<file path="config.mk">
export PLATFORM = asap7
export DESIGN_NAME = bus_datapath_core_flat
export DESIGN_NICKNAME = d
export VERILOG_FILES = /design/src/rtl/bus_datapath_pkg.sv /design/src/rtl/bus_datapath_core_if.sv /design/src/rtl/bus_datapath_reg.sv /design/src/rtl/bus_datapath_core.sv /design/src/flat_wrapper.sv
export SDC_FILE = /design/constraint.sdc
export NUM_CORES = 2
export LEC_CHECK = 0
export ABC_AREA = 1
export BUFFER_PORTS_ARGS = -buffer_cell BUFx2_ASAP7_75t_R
export CORE_MARGIN = 1
export CORE_UTILIZATION = 50
export CORNER = BC
export DETAILED_ROUTE_END_ITERATION = 10
export GPL_TIMING_DRIVEN = 0
export PLACE_DENSITY_LB_ADDON = 0.12
export SLEW_MARGIN = 30
export SYNTH_ARGS = -nofsm -noshare
export SYNTH_HDL_FRONTEND = slang
export SYNTH_HIERARCHICAL = 1
export SYNTH_MINIMUM_KEEP_SIZE = 0
export SYNTH_SLANG_ARGS = --single-unit
export TNS_END_PERCENT = 1
</file>
<file path="constraint.sdc">
# times in ps, capacitances in fF
create_clock -name clock -period 1940 [get_ports clock]
set_clock_uncertainty 15 [all_clocks]
set_input_delay 582 -clock clock [delete_from_list [all_inputs] [get_ports clock]]
set_output_delay 582 -clock clock [all_outputs]
set_load 0.5 [all_outputs]
</file>
<file path="src/rtl/bus_datapath_pkg.sv">
// Shared definitions for the bus datapath: source index offsets, read FSM states,
// and the bus source count derived from the GPR count.
package bus_datapath_pkg;

  // Special sources follow the GPRs on the bus, as offsets from NUM_GPR
  localparam int unsigned IDX_HI     = 0;
  localparam int unsigned IDX_LO     = 1;
  localparam int unsigned IDX_ZHI    = 2;
  localparam int unsigned IDX_ZLO    = 3;
  localparam int unsigned IDX_PC     = 4;
  localparam int unsigned IDX_MDR    = 5;
  localparam int unsigned IDX_INPORT = 6;
  localparam int unsigned NUM_SPECIAL = 7;

  typedef enum logic [1:0] {
    IDLE = 2'd0,
    REQ  = 2'd1,
    WAIT = 2'd2,
    DONE = 2'd3
  } rd_state_e;

  function automatic int unsigned num_src(input int unsigned num_gpr);
    return num_gpr + NUM_SPECIAL;
  endfunction

endpackage

</file>
<file path="src/rtl/bus_datapath_core_if.sv">
// Memory read handshake between the datapath (master) and the memory (slave).
interface bus_datapath_core_if #(
  parameter int unsigned DATA_W = 32
) ();
  logic              mem_req;
  logic              mem_ack;
  logic [DATA_W-1:0] mem_rdata;

  modport master (output mem_req, input mem_ack, input mem_rdata);
  modport slave  (input mem_req, output mem_ack, output mem_rdata);
endinterface

</file>
<file path="src/rtl/bus_datapath_reg.sv">
// Storage element with asynchronous active-low clear and load enable.
module bus_datapath_reg #(
  parameter int unsigned W = 32
) (
  input  logic         clock,
  input  logic         clear,
  input  logic         en,
  input  logic [W-1:0] d,
  output logic [W-1:0] q
);
  always_ff @(posedge clock or negedge clear) begin
    if (!clear)  q <= '0;
    else if (en) q <= d;
  end
endmodule

</file>
<file path="src/rtl/bus_datapath_core.sv">
// Shared-bus datapath: GPRs, HI/LO, Z pair, PC, MDR with timed memory read, INPORT, MAR/IR/Y.
// Optional build macro R0_ZERO_EN makes R0 a constant zero.
module bus_datapath_core
  import bus_datapath_pkg::*;
#(
  parameter int unsigned DATA_W      = 32,
  parameter int unsigned NUM_GPR     = 16,
  parameter int unsigned PC_STEP     = 1,
  parameter int unsigned MEM_TIMEOUT = 15,
  localparam int unsigned NUM_SRC    = num_src(NUM_GPR)
) (
  input  logic                  clock,
  input  logic                  clear,
  input  logic [NUM_SRC-1:0]    rin,
  input  logic [NUM_SRC-1:0]    rout,
  input  logic                  mar_in,
  input  logic                  ir_in,
  input  logic                  y_in,
  input  logic                  z_in,
  input  logic                  pc_inc,
  input  logic [2*DATA_W-1:0]   alu_result,
  input  logic [DATA_W-1:0]     inport_data,
  input  logic                  mem_rd_start,
  bus_datapath_core_if.master   mem,
  output logic [DATA_W-1:0]     mar_q,
  output logic [DATA_W-1:0]     ir_q,
  output logic [DATA_W-1:0]     y_q,
  output logic [DATA_W-1:0]     bus,
  output logic                  mdr_busy,
  output logic                  mem_err,
  output logic                  bus_err
);
  localparam int unsigned I_ZHI    = NUM_GPR + IDX_ZHI;
  localparam int unsigned I_ZLO    = NUM_GPR + IDX_ZLO;
  localparam int unsigned I_PC     = NUM_GPR + IDX_PC;
  localparam int unsigned I_MDR    = NUM_GPR + IDX_MDR;
  localparam int unsigned I_INPORT = NUM_GPR + IDX_INPORT;

  logic [DATA_W-1:0] src_d [NUM_SRC];
  logic [DATA_W-1:0] src_q [NUM_SRC];
  logic [NUM_SRC-1:0] src_en;
  logic [DATA_W-1:0] bus_d;
  logic              found;
  logic              bus_err_d, bus_err_q;
  rd_state_e         state_q;
  logic [7:0]        cnt_q;
  logic              mem_req_q, mdr_busy_q, mem_err_q;

  // Lowest-index driver wins when several rout bits are set
  always_comb begin
    bus_d = '0;
    found = 1'b0;
    for (int unsigned i = 0; i < NUM_SRC; i++) begin
      if (rout[i] && !found) begin
        bus_d = src_q[i];
        found = 1'b1;
      end
    end
  end

  assign bus_err_d = bus_err_q | (|(rout & (rout - NUM_SRC'(1))));

  always_comb begin
    src_en = rin;
    for (int unsigned i = 0; i < NUM_SRC; i++) src_d[i] = bus_d;
`ifdef R0_ZERO_EN
    // R0 never loads, so it holds its reset value of zero
    src_en[0] = 1'b0;
`endif
    src_en[I_INPORT] = 1'b1;
    if (!rin[I_INPORT]) src_d[I_INPORT] = inport_data;
    if (!rin[I_PC] && pc_inc) begin
      src_d[I_PC]  = src_q[I_PC] + DATA_W'(PC_STEP);
      src_en[I_PC] = 1'b1;
    end
    if (z_in) begin
      src_d[I_ZHI]  = alu_result[2*DATA_W-1:DATA_W];
      src_d[I_ZLO]  = alu_result[DATA_W-1:0];
      src_en[I_ZHI] = 1'b1;
      src_en[I_ZLO] = 1'b1;
    end
    // The read FSM owns MDR whenever it is not idle
    src_en[I_MDR] = rin[I_MDR] && (state_q == IDLE);
    if (state_q == WAIT && mem.mem_ack) begin
      src_d[I_MDR]  = mem.mem_rdata;
      src_en[I_MDR] = 1'b1;
    end
  end

  for (genvar g = 0; g < NUM_SRC; g++) begin : g_src
    bus_datapath_reg #(.W(DATA_W)) u_src (
      .clock(clock), .clear(clear), .en(src_en[g]), .d(src_d[g]), .q(src_q[g])
    );
  end

  bus_datapath_reg #(.W(DATA_W)) u_mar (
    .clock(clock), .clear(clear), .en(mar_in), .d(bus_d), .q(mar_q)
  );
  bus_datapath_reg #(.W(DATA_W)) u_ir (
    .clock(clock), .clear(clear), .en(ir_in), .d(bus_d), .q(ir_q)
  );
  bus_datapath_reg #(.W(DATA_W)) u_y (
    .clock(clock), .clear(clear), .en(y_in), .d(bus_d), .q(y_q)
  );
  bus_datapath_reg #(.W(1)) u_bus_err (
    .clock(clock), .clear(clear), .en(1'b1), .d(bus_err_d), .q(bus_err_q)
  );

  // An ack in the final WAIT cycle is checked before the timeout, so it succeeds
  always_ff @(posedge clock or negedge clear) begin
    if (!clear) begin
      state_q    <= IDLE;
      cnt_q      <= '0;
      mem_req_q  <= 1'b0;
      mdr_busy_q <= 1'b0;
      mem_err_q  <= 1'b0;
    end else begin
      case (state_q)
        IDLE: if (mem_rd_start) begin
          state_q    <= REQ;
          mem_req_q  <= 1'b1;
          mdr_busy_q <= 1'b1;
        end
        REQ: begin
          cnt_q   <= '0;
          state_q <= WAIT;
        end
        WAIT: begin
          if (mem.mem_ack) begin
            state_q   <= DONE;
            mem_req_q <= 1'b0;
          end else if (cnt_q == 8'(MEM_TIMEOUT - 1)) begin
            state_q   <= DONE;
            mem_req_q <= 1'b0;
            mem_err_q <= 1'b1;
          end else begin
            cnt_q <= cnt_q + 8'd1;
          end
        end
        DONE: begin
          state_q    <= IDLE;
          mdr_busy_q <= 1'b0;
        end
        default: state_q <= IDLE;
      endcase
    end
  end

  assign mem.mem_req = mem_req_q;
  assign mdr_busy    = mdr_busy_q;
  assign mem_err     = mem_err_q;
  assign bus_err     = bus_err_q;
  assign bus         = bus_d;
endmodule

</file>
<file path="src/flat_wrapper.sv">
// flat-port wrapper written by rule: the top's interface ports become plain ports
module bus_datapath_core_flat import bus_datapath_pkg::*;
#(
  parameter int unsigned DATA_W      = 32,
  parameter int unsigned NUM_GPR     = 16,
  parameter int unsigned PC_STEP     = 1,
  parameter int unsigned MEM_TIMEOUT = 15,
  localparam int unsigned NUM_SRC    = num_src(NUM_GPR)
)
  (clock, clear, rin, rout, mar_in, ir_in, y_in, z_in, pc_inc, alu_result, inport_data, mem_rd_start, mar_q, ir_q, y_q, bus, mdr_busy, mem_err, bus_err, mem_mem_req, mem_mem_ack, mem_mem_rdata);
  bus_datapath_core_if #(.DATA_W(DATA_W)) mem_i ();
  input  logic clock;
  input  logic clear;
  input  logic [NUM_SRC-1:0] rin;
  input  logic [NUM_SRC-1:0] rout;
  input  logic mar_in;
  input  logic ir_in;
  input  logic y_in;
  input  logic z_in;
  input  logic pc_inc;
  input  logic [2*DATA_W-1:0] alu_result;
  input  logic [DATA_W-1:0] inport_data;
  input  logic mem_rd_start;
  output logic [DATA_W-1:0] mar_q;
  output logic [DATA_W-1:0] ir_q;
  output logic [DATA_W-1:0] y_q;
  output logic [DATA_W-1:0] bus;
  output logic mdr_busy;
  output logic mem_err;
  output logic bus_err;
  output wire logic [$bits(mem_i.mem_req)-1:0] mem_mem_req;
  input wire logic [$bits(mem_i.mem_ack)-1:0] mem_mem_ack;
  input wire logic [$bits(mem_i.mem_rdata)-1:0] mem_mem_rdata;
  assign mem_mem_req = mem_i.mem_req;
  assign mem_i.mem_ack = mem_mem_ack;
  assign mem_i.mem_rdata = mem_mem_rdata;
  bus_datapath_core #(.DATA_W(DATA_W), .NUM_GPR(NUM_GPR), .PC_STEP(PC_STEP), .MEM_TIMEOUT(MEM_TIMEOUT)) u_core (.clock(clock), .clear(clear), .rin(rin), .rout(rout), .mar_in(mar_in), .ir_in(ir_in), .y_in(y_in), .z_in(z_in), .pc_inc(pc_inc), .alu_result(alu_result), .inport_data(inport_data), .mem_rd_start(mem_rd_start), .mem(mem_i), .mar_q(mar_q), .ir_q(ir_q), .y_q(y_q), .bus(bus), .mdr_busy(mdr_busy), .mem_err(mem_err), .bus_err(bus_err));
endmodule
</file>
==> impl_results.md <==
- Initial core utilization: 0.503
- Chip Width: 41.1 um
- Worst-margin pin slew: 227 ps
- Post-DP HPWL: 15700 um
- First DRT Iteration DRCs: 997
- Worst min-delay path category: reg -> reg
- Io pins: 315
- Worst-path clk slew: 14 ps
- GR Layer Usage M2: 0.361
- CTS tree: done
- Fin util: 0.570
- Syn Std Cell Area: 763 um^2
- Worst Setup End Kind: output port
- Post-synth cell types: 39
- Fin crit period: 1722 ps
- Clk sinks: 846
- Design Power: 2010 uW
- GR Util M4: 0.0471
- H-tree depth: 2
- Remaining Overflow, GRT: 0
- Pre-CTS setup slack: 237 ps
- Arr. time, crit path: 1125 ps
- First-pass GRT wire length: 28900 um
- Die Span Y: 41.1 um
- Most frequent cell after synthesis: NAND2x1
- Die area: 0.00169 mm^2
- GRT busiest layer: M2
- Port Buffers: 281
- GPL Wtd Cong: 0.592
- Ant. Diodes: 0
- Register bit total from synthesis: 846
- Slew margin rel.: 0.292
- Top cells by area, synth: DFFASRHQNx1, OAI21x1, NAND2x1
- Design area: 865 um^2
- Clock Latency Late Sink: 86 ps
- Post-CTS Setup Bufs: 0
- RSZ-0062 raised after global routing: no
- CTS max path bufs: 3
- Post-cts sizing count: 0
- FF/Latch Area: 321 um^2
- GRT M3 Usage: 0.264
- Synth cell count leaders: NAND2x1, OAI21x1, INVx1
- Drt first pass iters: 4
- Yosys warnings: 60
- Max Fclk: 581 MHz
- Cells after Synth: 5434
- Worst Setup Path Type: in -> out
- Worst vdd ir: 0.900 mV
- CTS root buffer: BUFx8
- ANT nets after route: 0
- Crit-path max FO: 22
- Routed wire per std cell: 2.84 um
- Setup violators final: 0
- Drt drc: 0
- Max_cap viols: 0
- Status: finished clean
- Final worst-path cycle share: 0.888
- Total CTS buffers: 47
- Core area: 0.00152 mm^2
- Post-CTS Hold Buffers: 0
- # rows: 144
- Proportion of layout cells with a drive suffix above 1: 0.163
- Area grow syn2layout: 13.3%
- Critical Path RT: 1343 ps
- Via/cell ratio: 7.49
- Syn Area/Cell: 0.140 um^2
- Leading area contributor after synthesis: DFFASRHQNx1
- PD cells: 2320 mW/mm^2
- Area of the multi-input gates: 350 um^2
- Post-DP Area: 844 um^2
- Setup Total Neg Slack: 0 ps
- Vias: 52700
- Top_reg_cell synth: DFFASRHQNx1
- Final worst slack: 218 ps
- Final nets: 6825
- Sequential area share after synthesis: 0.420
- Largest net degree at the start of global routing: 88
- Routed wire length: 20000 um
- Slew Limit Fails: 0
- Final Hold Viols: 0
- Global Route Usage Sum: 0.140
- Filler Cell Count: 8303
- Critical Path Start Type: input pin
- Number of global-route vias before repair: 45700
- Ys async rst share: 1.00
- LEAKAGE: 0.441 uW
- Top-area cell type share of the netlist area: 0.420
-- critical path: stages --
cell	delay, ps
BUFx2	20
NOR3x2	23
NAND3x1	26
NOR3x1	32
NAND3x1	36
NOR3x2	33
NAND3x2	32
NOR3x2	21
NAND3x2	27
NOR3x1	24
NAND3x1	30
BUFx2	38
OAI21x1	14
NOR3x1	35
INVx2	52
BUFx2	37
BUFx2	15
-- worst paths after layout --
| kind | from | end | slack [ps] | cells after the start |
|---|---|---|---|---|
| min reg2reg | u_core/g_src[21].u_src/q[1]$_DFFE_PN0P_ | u_core/g_src[21].u_src/q[1]$_DFFE_PN0P_ | 23 | 1 |
| max | rout[1] | bus[12] | 218 | 17 |
| max reg2reg | u_core/g_src[1].u_src/q[23]$_DFFE_PN0P_ | u_core/g_src[3].u_src/q[23]$_DFFE_PN0P_ | 1499 | 19 |
| min | u_core/g_src[21].u_src/q[1]$_DFFE_PN0P_ | u_core/g_src[21].u_src/q[1]$_DFFE_PN0P_ | 23 | 1 |
| min in group asynchronous | clear | u_core/u_mar/q[5]$_DFFE_PN0P_ | 482 | 1 |
| max in group asynchronous | clear | u_core/g_src[12].u_src/q[25]$_DFFE_PN0P_ | 1196 | 4 |
-- cells by family after synthesis --
group / synth area share
AND/OR/NAND/NOR: 0.257
adder cells (fa/ha/maj): 0.000344
flip-flops: 0.420
other: 0.00160
AO/OA/AOI/OAI: 0.199
XOR/XNOR: 0.00210
buffers and inverters: 0.119
-- metrics by stage --
| step | std cells | hold slack (ps) |
|---|---|---|
| after floorplan | 6255 | 20.8 |
| after global placement | 6897 | 22.2 |
| after detailed placement | 6953 | 22.3 |
| after CTS | 7038 | 23.1 |
| after global routing | 7039 | 23.5 |
| final | 7039 | 22.8 |
-- metal layers --
layer | up-vias | wire, um
M4 | 289 | 2540
M1 | 18400 | -
M3 | 3480 | 9190
M6 | 0 | 4
M2 | 30600 | 7940
M7 | - | 0
M5 | 4 | 333
-- final cells by class --
type                            instances  share of cell area
Tap cell                              361              0.0122
Timing Repair Buffer                  338              0.0398
Multi-Input combinational cell       3233               0.405
Clock buffer                           70              0.0215
Buffer                                330              0.0549
Inverter                              997              0.0506
Clock inverter                         15             0.00216
Tie cell                              849              0.0429
Sequential cell                       846               0.371
-- registers in the layout, summed over array words and instances, names as in the netlist --
signal and flops:
u_core/cnt_q 8, u_core/state_q 2, u_core/u_y/q 32, u_core/u_mar/q 32, u_core/u_ir/q 32, u_core/mem.mem_req 1
u_core/u_bus_err/q 1, u_core/mdr_busy 1, u_core/mem_err 1, u_core/g_src.u_src/q 736
-- report_power, final --
part | switching, uW | internal, uW | total (uW)
Combinational | 439 | 253 | 692
Sequential | 110 | 676 | 786
Clock | 251 | 276 | 527
-- cell usage in the layout (no fill, tap or decap), drive strengths merged, types with 10 or more instances in the layout --
cell type and instances:
OR4 14, NOR3 48, BUF 738, NAND2 1321
NOR2 214, OA21 14, INV 1010, AOI211 12
OR2 13, AOI22 44, AOI21 103, AOI221 21
DFFASRHQN 846, AND4 31, OAI21 1008, AO21 65
AND2 40, TIEHI 849, NAND3 98, AND3 143
AO32 10
Power figures use the tool's default switching activity.
